$ cat src/rtl/sipo_pkg.sv
// sipo_pkg: shared types and helpers for the sipo_deframer block.
//   state_t   - deframer FSM states (IDLE, COLLECT)
//   cnt_width - bit-counter width for a given word width
package sipo_pkg;

    typedef enum logic {
        IDLE    = 1'b0,
        COLLECT = 1'b1
    } state_t;

    // Counter only ever holds 0..WIDTH-1.
    function automatic int cnt_width(input int width);
        return $clog2(width);
    endfunction

endpackage

$ cat src/rtl/sipo_shift_core.sv
// sipo_shift_core: shift register and bit counter of the deframer.
// Ports:
//   clk     in   rising-edge clock
//   rst     in   synchronous active-high reset
//   sbit    in   serial bit to store
//   bit_en  in   store sbit this cycle
//   restart in   sbit is bit 0 of a new word (partial contents dropped)
//   word    out  register contents with the current bit merged in; on the
//                completing cycle this is the finished word
//   cnt     out  index of the next bit to be stored
//   last    out  the next stored bit completes the word
module sipo_shift_core
    import sipo_pkg::*;
#(
    parameter int WIDTH     = 4,
    parameter bit LSB_FIRST = 1'b1,
    parameter int CW        = cnt_width(WIDTH)
) (
    input  logic             clk,
    input  logic             rst,
    input  logic             sbit,
    input  logic             bit_en,
    input  logic             restart,
    output logic [WIDTH-1:0] word,
    output logic [CW-1:0]    cnt,
    output logic             last
);

    logic [WIDTH-1:0] shreg;
    logic [WIDTH-1:0] merged;
    logic [CW-1:0]    bit_idx;
    logic [CW-1:0]    pos;

    // NOTE: every combinational output gets a default before any conditional
    // update, so no path leaves a value held and no latch is inferred.
    always_comb begin
        bit_idx = restart ? '0 : cnt;
        pos     = LSB_FIRST ? bit_idx : CW'(WIDTH - 1) - bit_idx;
        merged  = restart ? '0 : shreg;
        merged[pos] = sbit;
    end

    assign word = merged;
    assign last = (cnt == CW'(WIDTH - 1));

    // NOTE: state registers use non-blocking assignments only, so every
    // flop samples the pre-edge values regardless of statement order.
    always_ff @(posedge clk) begin
        if (rst) begin
            shreg <= '0;
            cnt   <= '0;
        end else if (bit_en) begin
            shreg <= merged;
            if (restart)
                cnt <= CW'(1);
            else if (last)
                cnt <= '0;
            else
                cnt <= cnt + CW'(1);
        end
    end

endmodule

$ cat src/rtl/sipo_deframer.sv
// sipo_deframer: reassembles a start-aligned serial bit stream into
// WIDTH-bit words held in a one-entry valid/ready output register.
// Ports:
//   clk        in   rising-edge clock
//   rst        in   synchronous active-high reset
//   sin        in   serial data bit, qualified by sin_valid
//   sin_valid  in   sin carries a bit this cycle
//   sin_start  in   the current valid bit is bit 0 of a new word
//   pout       out  assembled word, stable while pout_valid=1
//   pout_valid out  output register holds an unconsumed word
//   pout_ready in   consumer takes pout when pout_valid & pout_ready
//   frame_err  out  one-cycle pulse: partial word discarded by a new start
//   overrun    out  one-cycle pulse: completed word dropped, output full
module sipo_deframer
    import sipo_pkg::*;
#(
    parameter int WIDTH     = 4,
    parameter bit LSB_FIRST = 1'b1
) (
    input  logic             clk,
    input  logic             rst,
    input  logic             sin,
    input  logic             sin_valid,
    input  logic             sin_start,
    output logic [WIDTH-1:0] pout,
    output logic             pout_valid,
    input  logic             pout_ready,
    output logic             frame_err,
    output logic             overrun
);

    localparam int CW = cnt_width(WIDTH);

    state_t           state, state_next;
    logic             bit_en;
    logic             complete;
    logic             frame_err_next;
    logic [WIDTH-1:0] word;
    logic [CW-1:0]    cnt;
    logic             last;

    sipo_shift_core #(
        .WIDTH     (WIDTH),
        .LSB_FIRST (LSB_FIRST),
        .CW        (CW)
    ) u_core (
        .clk     (clk),
        .rst     (rst),
        .sbit    (sin),
        .bit_en  (bit_en),
        .restart (sin_start),
        .word    (word),
        .cnt     (cnt),
        .last    (last)
    );

    // In IDLE only a start bit is accepted; stray bits are dropped silently.
    always_comb begin
        state_next     = state;
        bit_en         = 1'b0;
        complete       = 1'b0;
        frame_err_next = 1'b0;
        unique case (state)
            IDLE: begin
                if (sin_valid && sin_start) begin
                    bit_en     = 1'b1;
                    state_next = COLLECT;
                end
            end
            COLLECT: begin
                if (sin_valid) begin
                    bit_en = 1'b1;
                    if (sin_start) begin
                        // A partial word is being thrown away.
                        frame_err_next = (cnt != '0);
                    end else if (last) begin
                        complete   = 1'b1;
                        state_next = IDLE;
                    end
                end
            end
            default: state_next = IDLE;
        endcase
    end

    // NOTE: the reset is synchronous, so it lives inside the clocked block
    // and is not in the sensitivity list.
    always_ff @(posedge clk) begin
        if (rst) begin
            state      <= IDLE;
            pout       <= '0;
            pout_valid <= 1'b0;
            frame_err  <= 1'b0;
            overrun    <= 1'b0;
        end else begin
            state     <= state_next;
            frame_err <= frame_err_next;
            overrun   <= 1'b0;
            if (complete) begin
                // A word leaving this same cycle frees the slot for the new one.
                if (!pout_valid || pout_ready) begin
                    pout       <= word;
                    pout_valid <= 1'b1;
                end else begin
                    overrun <= 1'b1;
                end
            end else if (pout_valid && pout_ready) begin
                pout_valid <= 1'b0;
            end
        end
    end

endmodule

$ cat config.mk
export PLATFORM = asap7
export DESIGN_NAME = sipo_deframer
export DESIGN_NICKNAME = d
export VERILOG_FILES = /design/src/rtl/sipo_pkg.sv /design/src/rtl/sipo_shift_core.sv /design/src/rtl/sipo_deframer.sv
export SDC_FILE = /design/constraint.sdc
export NUM_CORES = 1
export LEC_CHECK = 0
export BUFFER_PORTS_ARGS = -buffer_cell BUFx2_ASAP7_75t_R
export CAP_MARGIN = 10
export CORE_MARGIN = 2.5
export CORE_UTILIZATION = 58
export CORNER = TC
export DETAILED_ROUTE_END_ITERATION = 8
export PLACE_DENSITY = 0.82
export SLEW_MARGIN = 20
export SYNTH_ARGS = -nofsm -noshare
export SYNTH_HDL_FRONTEND = slang
export SYNTH_SLANG_ARGS = --single-unit
$ cat constraint.sdc
# times in ps, capacitances in fF
create_clock -name clk -period 610 [get_ports clk]
set_input_delay 0 -clock clk [delete_from_list [all_inputs] [get_ports clk]]
set_output_delay 0 -clock clk [all_outputs]
set_load 5 [all_outputs]
==> impl_metrics.yaml, run 1 <==
run_status:
  status: "complete, no violations"
timing:
  drv_slew: 0
  holdWs_ps: 4.70
  fmax_mhz: 4390
  worstMarginPinSlew_ps: 58.9
  final.min_clock_period_ps: 228
  rsz0062_at_grt: "no"
  fin_crit_sh_pct: 37.3
  clock_skew_ps: 3.34
  hold_viol: 0
  slew_headroom_pct: 81.6
  setup_tns_ps: 0
  setup_viol: 0
worst_setup_path:
  worst-r2r-setup-slack_ps: 382
  cp-start-kind: "flip-flop"
  worst_ep_required_time_ps: 641
  cp_max_fo: 8
  r2r-start: "u_core.cnt[1]$_SDFFE_PP0P_"
  reg2reg_depth: 3
  critical_path_class: "flip-flop to flip-flop"
  cp_num_buf_inv: 0
  crit_slowest_cell: "DFFHQNx1"
  cpPeakStageDelay_ps: 76
  worstPathCellList: "OR5x1 -> NOR2x1 -> OA211x2"
  cp-end-kind: "flip-flop"
  r2r-end: "pout[0]$_SDFFE_PP0P_"
  cp_top_family: "simple AND/OR/NAND/NOR gates"
  crit_arrival_ps: 258
floorplanning:
  die_x_microns: 9.12
  row_count: 14
  die_area_sq_um: 83.2
  start_util_pct: 64.4
  dieHeight_microns: 9.12
  boundaryPins: 13
  core_sq_um: 15.3
routing:
  postRouteAntennaNets: 0
  dr_total_vias: 708
  avgRoutedWirePerCell_microns: 1.45
  drc: 0
  avgViaCountPerCell: 5.62
  drt_pre_antenna_iters: 2
  drt_first_iter_violations: 27
  wirelength_microns: 183
logic_synthesis:
  syn-num-nets: 86
  synth_top_area_share_pct: 41.4
  ys.warnings.count: 1
  ys_ff_latch: 14
  synth_cells: 80
  yosysTopAreaCell: "DFFHQNx1"
  ys_top_cells_by_area: "DFFHQNx1 (41%), AO21x1 (7.1%), OR3x1 (7.1%)"
  yosysSeqAreaShare_pct: 41.4
  ys_types: 21
  netlist_area_sq_um: 9.86
  avgSynthCellArea_sq_um: 0.123
placed_design:
  hpwl_microns: 139
  dp_cells: 116
  finalWeightedCongestion: 0.499
  place_area_sq_um: 11.2
  port-buffer-count: 12
cells_and_area:
  fillers: 90
  final_nets: 105
  instances_no_fill: 126
  final_cell_area_sq_um: 11.9
  layout.area.seq_sq_um: 4.08
  num_antenna_cells: 0
  syn_to_final_growth_pct: 21.2
  multi_input_area_sq_um: 4.74
  drive_gt1_share_pct: 34.7
hold_path:
  hold_start: "rst"
  hold_end: "overrun$_SDFF_PP0_"
  worstHoldPathCells: 4
  hold_class: "primary input to flip-flop"
grt:
  grt_pass1_wl_microns: 300
  grt_pass1_vias: 677
  globalRoute.totalOverflow: 0
  grt_max_degree: 12
  track_usage_pct: 2.78
pwr:
  irDropWorstVdd_mv: 1.18
  p_leak_nw: 10.6
  p_per_area_mw_per_mm2: 4200
  p_total_mw: 0.0502
cts:
  cts_setup_buffers: 0
  htreeDepth: 1
  ctsRootBufferMaster: "BUFx2"
  clk_pin_slew_ps: 26
  cts.sinks: 14
  cts_buffer_depth: 2
  cts_tree: "built"
  clk_latency_ps: 43
  cts_buffers: 3
flow_run:
  cap_viol_max_count: 0
## sequential cells by signal (all words and copies together) (netlist names)
name and cells:
frame_err 1, overrun 1, pout 4, pout_valid 1, state 1, u_core.cnt 2, u_core.shreg 4
## synth_stat cells (all sizes together)
| master | n |
|---|---|
| OAI22 | 3 |
| DFFHQN | 14 |
| NOR2 | 2 |
| OAI21 | 3 |
| OR5 | 1 |
| OR4 | 1 |
| OR2 | 5 |
| OR3 | 9 |
| OA211 | 2 |
| AOI211 | 1 |
| AOI21 | 3 |
| BUF | 4 |
| AO21 | 8 |
| NAND2 | 1 |
| OA21 | 4 |
| AND4 | 1 |
| INV | 15 |
| AND3 | 3 |
## worst register-to-register path: cells and delay by family, from the launching register on
| family | cells | stage delay [ps] |
|---|---|---|
| flip-flops | 1 | 76 |
| AO/OA/AOI/OAI | 1 | 35 |
| AND/OR/NAND/NOR | 2 | 105 |
## worst max-delay path by stage
stage / cells past startpoint / start / slack [ps] / end
after global routing: 3 / u_core.cnt[1]$_SDFFE_PP0P_ / 375 / pout[0]$_SDFFE_PP0P_
after floorplan: 4 / u_core.cnt[1]$_SDFFE_PP0P_ / 395 / pout[0]$_SDFFE_PP0P_
after detailed placement: 3 / u_core.cnt[1]$_SDFFE_PP0P_ / 383 / pout[0]$_SDFFE_PP0P_
after CTS: 3 / u_core.cnt[1]$_SDFFE_PP0P_ / 383 / pout[0]$_SDFFE_PP0P_
final: 3 / u_core.cnt[1]$_SDFFE_PP0P_ / 382 / pout[0]$_SDFFE_PP0P_
after global placement: 3 / u_core.cnt[1]$_SDFFE_PP0P_ / 385 / pout[0]$_SDFFE_PP0P_
## cells in the final DEF, fill, tap and decap left out
cell and instances:
AND4x1 1, INVx1 15, OR5x1 1, OAI21x1 3
DFFHQNx1 14, OR2x2 5, NOR2x1 2, AND3x1 3
OR4x1 1, BUFx2 21, BUFx4f 1, OA21x2 4
AOI21x1 3, NAND2x1 1, OR3x2 1, OAI22x1 3
AOI211x1 1, OA211x2 2, OR3x1 8, AO21x1 8
## repair_timing
action,in CTS,in global routing
hold endpoints to repair,11,0
resized for setup,0,0
hold buffers,6,0
setup endpoints to repair,0,0
## layer usage
layer / GRT usage (%) / routed length [microns] / share of wire, % / vias to the layer above
M1: - / - / - / 305
M2: 5.46 / 75 / 41 / 364
M3: 5.47 / 87 / 48 / 31
M4: 1.75 / 16 / 8.7 / 8
M5: 0.860 / 3 / 1.6 / 0
M6: 0 / 0 / 0 / 0
M7: 0 / 0 / 0 / -
## where the power goes
| part | switching [mW] | internal (mW) | total, mW | leakage (nW) |
|---|---|---|---|---|
| Sequential | 0.000602 | 0.0276 | 0.0282 | 3.08 |
| Clock | 0.00880 | 0.00804 | 0.0168 | 0.341 |
| Combinational | 0.00287 | 0.00227 | 0.00515 | 7.17 |
| Total | 0.0123 | 0.0379 | 0.0502 | 10.6 |
## final cells by class
| class | instances | share of cell area (%) |
|---|---|---|
| Sequential cell | 14 | 34.2 |
| Clock buffer | 4 | 2.81 |
| Timing Repair Buffer | 18 | 11.0 |
| Multi-Input combinational cell | 47 | 39.7 |
| Tap cell | 28 | 6.84 |
| Inverter | 15 | 5.49 |
## cell families after synthesis
family / count (synthesis) / synth area share [%]
AOI/OAI and AO/OA: 24 / 26.9
buffers and inverters: 19 / 10.5
DFF: 14 / 41.4
and+or+nand+nor: 23 / 21.2
## through the flow
stage | worst slack [ps] | util, %
4_1_cts | 383 | 78.0
3_3_place_gp | 385 | 73.0
3_5_place_dp | 383 | 73.0
2_1_floorplan | 395 | -
5_1_grt | 375 | 78.0
6_report | 382 | 78.0
(Power assumes the default switching activity.)
==> inputs of run 2 (changes only) <==
--- a/config.mk
+++ b/config.mk
@@ -8,10 +8,10 @@
 export BUFFER_PORTS_ARGS = -buffer_cell BUFx2_ASAP7_75t_R
 export CAP_MARGIN = 10
 export CORE_MARGIN = 2.5
-export CORE_UTILIZATION = 58
+export CORE_UTILIZATION = 49
 export CORNER = TC
 export DETAILED_ROUTE_END_ITERATION = 8
-export PLACE_DENSITY = 0.82
+export PLACE_DENSITY = 0.74
 export SLEW_MARGIN = 20
 export SYNTH_ARGS = -nofsm -noshare
 export SYNTH_HDL_FRONTEND = slang
==> constraint.sdc (replaced) <==
# times in ps, capacitances in fF
create_clock -name clk -period 190 [get_ports clk]
set_input_delay 0 -clock clk [delete_from_list [all_inputs] [get_ports clk]]
set_output_delay 0 -clock clk [all_outputs]
set_load 5 [all_outputs]
==> run 2 against run 1 <==
The run now ends with setup timing unresolved; total power grew to 3.3 times the previous value; first-iteration DRC count is 81% lower; hold slack worse by 1.8 ps; critical path type unchanged.
==> impl_metrics.yaml, run 2 (same netlist as run 1, synthesis figures left out) <==
cells_and_area:
  postLayoutCoreUtil_pct: 72.4
  num_antenna_cells: 0
  final_nets: 115
  final_cell_mix: "BUFx2 (20), DFFHQNx1 (14), INVx1 (13)"
  instances_no_fill: 138
  drive_gt1_share_pct: 42.6
  syn_to_final_growth_pct: 31.7
  final_common_cell: "BUFx2"
  fillers: 98
  final_cell_area_sq_um: 13.0
  reg_top3: "pout (4), u_core.shreg (4), u_core.cnt (2)"
pwr:
  irDropWorstVdd_mv: 3.95
  p_total_mw: 0.167
  p_per_area_mw_per_mm2: 12800
  p_leak_nw: 12.6
timing:
  worstMarginPinSlew_ps: 46.3
  setup_viol: 6
  drv_slew: 0
  holdWs_ps: 2.91
  clock_skew_ps: 2.69
  fin_crit_sh_pct: 103
  fmax_mhz: 5090
  setup_tns_ps: -18.5
  hold_viol: 0
  finalWorstSetupSlack_ps: -6.43
  slew_headroom_pct: 85.5
  final.min_clock_period_ps: 196
  rsz0062_at_grt: "yes"
worst_setup_path:
  cp_max_fo: 7
  cp-end-kind: "flip-flop"
  crit_arrival_ps: 237
  worst_ep_required_time_ps: 230
  cp-start-kind: "flip-flop"
  critical_path_class: "flip-flop to flip-flop"
floorplanning:
  core_sq_um: 17.9
  row_count: 15
  dieHeight_microns: 9.48
  die_area_sq_um: 89.9
  die_x_microns: 9.48
  start_util_pct: 55.0
  boundaryPins: 13
grt:
  grt_max_degree: 11
  grt_pass1_vias: 739
  grt_pass1_wl_microns: 312
  track_usage_pct: 2.73
  globalRoute.totalOverflow: 0
routing:
  wirelength_microns: 189
  drt_pre_antenna_iters: 2
  route.m4.wl_microns: 13
  wl_m3_microns: 94
  avgViaCountPerCell: 5.46
  postRouteAntennaNets: 0
  avgRoutedWirePerCell_microns: 1.37
  drt_first_iter_violations: 5
  drt-m2-wl_microns: 73
  dr_total_vias: 754
  drc: 0
cts:
  cts_buffer_depth: 2
  cts.sinks: 14
  clk_latency_ps: 43
  cts_buffers: 3
  cts_tree: "built"
  clk_pin_slew_ps: 27
  htreeDepth: 1
  ctsRootBufferMaster: "BUFx2"
run_status:
  violations: "setup timing"
  status: "finished, violations left"
hold_path:
  hold_class: "primary input to flip-flop"
placed_design:
  hpwl_microns: 148
  finalWeightedCongestion: 0.456
  dp_cells: 128
  pre_cts_ws_ps: -3.79
  port-buffer-count: 12
  place_area_sq_um: 12.2
flow_run:
  cap_viol_max_count: 0
==> run 2: changes by cell type in the layout (fill, tap and decap cells not counted), sizes merged <==
cell / delta
BUF: +10
==> run 2: path summary, 6_finish.rpt <==
kind | from | endpoint | slack (ps) | cells after the start
worst min register to register | u_core.shreg[3]$_SDFFE_PP0P_ | u_core.shreg[3]$_SDFFE_PP0P_ | 63 | 2
worst max register to register | u_core.cnt[1]$_SDFFE_PP0P_ | pout[0]$_SDFFE_PP0P_ | -6 | 5
worst max-delay path | u_core.cnt[1]$_SDFFE_PP0P_ | pout[0]$_SDFFE_PP0P_ | -6 | 5
worst min-delay path | rst | overrun$_SDFF_PP0_ | 3 | 4
==> run 2: final cells by class <==
class,count,area [sq um],share of cell area [%]
multi-input cells,47,4.74,36.5
flip-flops and latches,14,4.08,31.5
repair buffers,28,2.26,17.4
well taps,30,0.875,6.74
inverters,15,0.685,5.28
clock buffers,4,0.335,2.58
==> run 2: where the power goes <==
group	internal [mW]	switching, mW
Combinational	0.0107	0.0113
Clock	0.0258	0.0295
Sequential	0.0884	0.000879
Total	0.125	0.0417
==> run 2: worst max-delay path, stage by stage (launching register included) <==
cell      delay (ps)
DFFHQNx1          58
BUFx3             29
AO21x1            25
AO21x1            22
OR3x1             25
OA211x2           35
==> run 2: layer usage <==
layer	part of all wire [%]	vias up	track usage (%)
M1	-	325	-
M2	39	392	5.39
M3	50	25	5.44
M4	6.9	12	1.22
M5	3.7	0	1.24
M6	0	0	0
M7	0	-	0
==> run 2: timing repair <==
action	CTS	global route
hold buffers	5	0
setup endpoints to repair	6	8
setup buffers	1	0
gates resized for setup	1	1
pin swaps	0	1
endpoints found under the hold margin	10	0
==> inputs of run 3 (changes only) <==
--- a/config.mk
+++ b/config.mk
@@ -11,7 +11,7 @@
 export CORE_UTILIZATION = 49
 export CORNER = TC
 export DETAILED_ROUTE_END_ITERATION = 8
-export PLACE_DENSITY = 0.74
+export PLACE_DENSITY = 0.86
 export SLEW_MARGIN = 20
 export SYNTH_ARGS = -nofsm -noshare
 export SYNTH_HDL_FRONTEND = slang
==> run 3 against run 2 <==
First-iteration DRC count grew to 2.6 times the previous value; clock skew grew 0.48 ps; total power shrank 0.47%; the run still ends with setup timing unresolved; via count grew 5.2%; cell area grew 1.2%; sequential power is essentially flat; core utilization grew 0.89 points; maximum frequency shrank 0.15%; clock power shrank 2%.
==> impl_metrics.yaml, run 3 (same netlist as run 1, synthesis figures left out) <==
worst_setup_path:
  r2r-end: "pout[0]$_SDFFE_PP0P_"
  cpPeakStageDelay_ps: 57
  cp_top_family: "compound AO/OA/AOI/OAI gates"
  cp.depth: 5
  worstPathCellList: "BUFx3 -> AO21x1 -> AO21x1 -> OR3x1 -> OA211x2"
  worstSetupStartpoint: "u_core.cnt[0]$_SDFFE_PP0P_"
  crit_path_end: "pout[0]$_SDFFE_PP0P_"
  cp_common_cell: "AO21x1"
  cp-end-kind: "flip-flop"
  cp_max_fo: 7
  r2r-start: "u_core.cnt[0]$_SDFFE_PP0P_"
  cp-start-kind: "flip-flop"
  crit_arrival_ps: 235
  crit_slowest_cell: "DFFHQNx1"
  worst-r2r-setup-slack_ps: -7
  cp_num_buf_inv: 1
  worst_ep_required_time_ps: 228
  critical_path_class: "flip-flop to flip-flop"
  reg2reg_depth: 5
cells_and_area:
  syn_to_final_growth_pct: 33.3
  num_antenna_cells: 0
  final_cell_area_sq_um: 13.1
  instances_no_fill: 140
  final_cell_mix: "BUFx2 (20), DFFHQNx1 (14), BUFx3 (13)"
  final_common_cell: "BUFx2"
  drive_gt1_share_pct: 46.4
  fillers: 99
  final_nets: 117
  reg_top3: "pout (4), u_core.shreg (4), u_core.cnt (2)"
grt:
  track_usage_pct: 2.98
  grt_max_degree: 11
  grt_pass1_vias: 761
  globalRoute.totalOverflow: 0
  grt_pass1_wl_microns: 336
floorplanning:
  start_util_pct: 55.0
  die_area_sq_um: 89.9
  die_x_microns: 9.48
  dieHeight_microns: 9.48
  row_count: 15
  boundaryPins: 13
  core_sq_um: 17.9
hold_path:
  hold_start: "rst"
  hold_class: "primary input to flip-flop"
timing:
  rsz0062_at_grt: "yes"
  clock_skew_ps: 3.17
  final.min_clock_period_ps: 197
  finalWorstSetupSlack_ps: -6.73
  setup_tns_ps: -27.0
  fmax_mhz: 5080
  worstMarginPinSlew_ps: 47.9
  drv_slew: 0
  slew_headroom_pct: 85.0
  setup_viol: 5
  holdWs_ps: 5.76
  fin_crit_sh_pct: 104
  hold_viol: 0
cts:
  cts_buffer_depth: 2
  clk_latency_ps: 42
  clk_pin_slew_ps: 27
  cts.sinks: 14
  cts_tree: "built"
  htreeDepth: 1
  cts_buffers: 3
  ctsRootBufferMaster: "BUFx2"
routing:
  dr_total_vias: 793
  wirelength_microns: 205
  drc: 0
  avgViaCountPerCell: 5.66
  postRouteAntennaNets: 0
  drt_pre_antenna_iters: 4
  drt_first_iter_violations: 13
  avgRoutedWirePerCell_microns: 1.46
pwr:
  p_sw_mw: 0.0407
  pwr-share-comb_pct: 13.5
  netSwitchingFraction_pct: 24.5
  p_per_area_mw_per_mm2: 12600
  p_leak_nw: 12.9
  p_total_mw: 0.166
  p_int_mw: 0.125
  irDropWorstVdd_mv: 4.17
  p_seq_share_pct: 53.9
  clockPowerShare_pct: 32.6
flow_run:
  cap_viol_max_count: 0
run_status:
  violations: "setup timing"
  status: "finished, violations left"
placed_design:
  hpwl_microns: 152
  port-buffer-count: 12
  finalWeightedCongestion: 0.482
  dp_cells: 127
  place_area_sq_um: 12.0
## run 3: cell types whose count changed in the layout (fill, tap and decap cells not counted), sizes merged
cell,change
BUF,+2
## run 3: final cells by class
type | count | area [sq um] | area share, %
repair buffers | 30 | 2.38 | 18.1
inverters | 15 | 0.700 | 5.33
multi-input cells | 47 | 4.77 | 36.3
well taps | 30 | 0.875 | 6.66
clock buffers | 4 | 0.335 | 2.55
flip-flops and latches | 14 | 4.08 | 31.1
## run 3: worst min-delay path by stage
| stage | to | depth (start not counted) |
|---|---|---|
| after floorplan | frame_err$_SDFF_PP0_ | 2 |
| after global placement | u_core.cnt[1]$_SDFFE_PP0P_ | 2 |
| after detailed placement | pout_valid$_SDFFE_PP0P_ | 2 |
| after CTS | overrun$_SDFF_PP0_ | 4 |
| after global routing | overrun$_SDFF_PP0_ | 4 |
| final | overrun$_SDFF_PP0_ | 4 |
## run 3: power groups by stage
stage	Sequential, mW	Clock [mW]	Combinational [mW]
after floorplan	0.0938	0	0.0122
after global placement	0.0932	0	0.0183
after detailed placement	0.0933	0	0.0184
after CTS	0.0894	0.0541	0.0210
after global routing	0.0894	0.0570	0.0233
final	0.0894	0.0541	0.0224
## run 3: stage by stage
| stage | setup slack, ps | utilization, % |
|---|---|---|
| 3_5_place_dp | -12.4 | 67.0 |
| 5_1_grt | -12.1 | 73.3 |
| 3_3_place_gp | -7.38 | 67.0 |
| 4_1_cts | -6.49 | 71.9 |
| 6_report | -6.73 | 73.3 |
| 2_1_floorplan | -24.0 | - |
## run 3: metal layers
| layer | routed length (microns) | global-route usage [%] |
|---|---|---|
| M3 | 102 | 6.03 |
| M5 | 17 | 1.83 |
| M2 | 68 | 5.55 |
| M4 | 16 | 1.09 |
| M7 | 0 | 0 |
| M6 | 0 | 0 |
## run 3: repair_timing
| item | 4_1_cts | 5_1_grt |
|---|---|---|
| endpoints found under the setup margin | 5 | 9 |
| hold buffers | 5 | 0 |
| gates resized for setup | 0 | 5 |
| endpoints found under the hold margin | 10 | 0 |
| pin swaps | 2 | 3 |
| setup buffers | 2 | 2 |
## run 3: worst reg2reg max path, stage by stage (launching register included)
cell and delay, ps:
DFFHQNx1 57, BUFx3 29, AO21x1 25, AO21x1 21, OR3x1 25, OA211x2 35
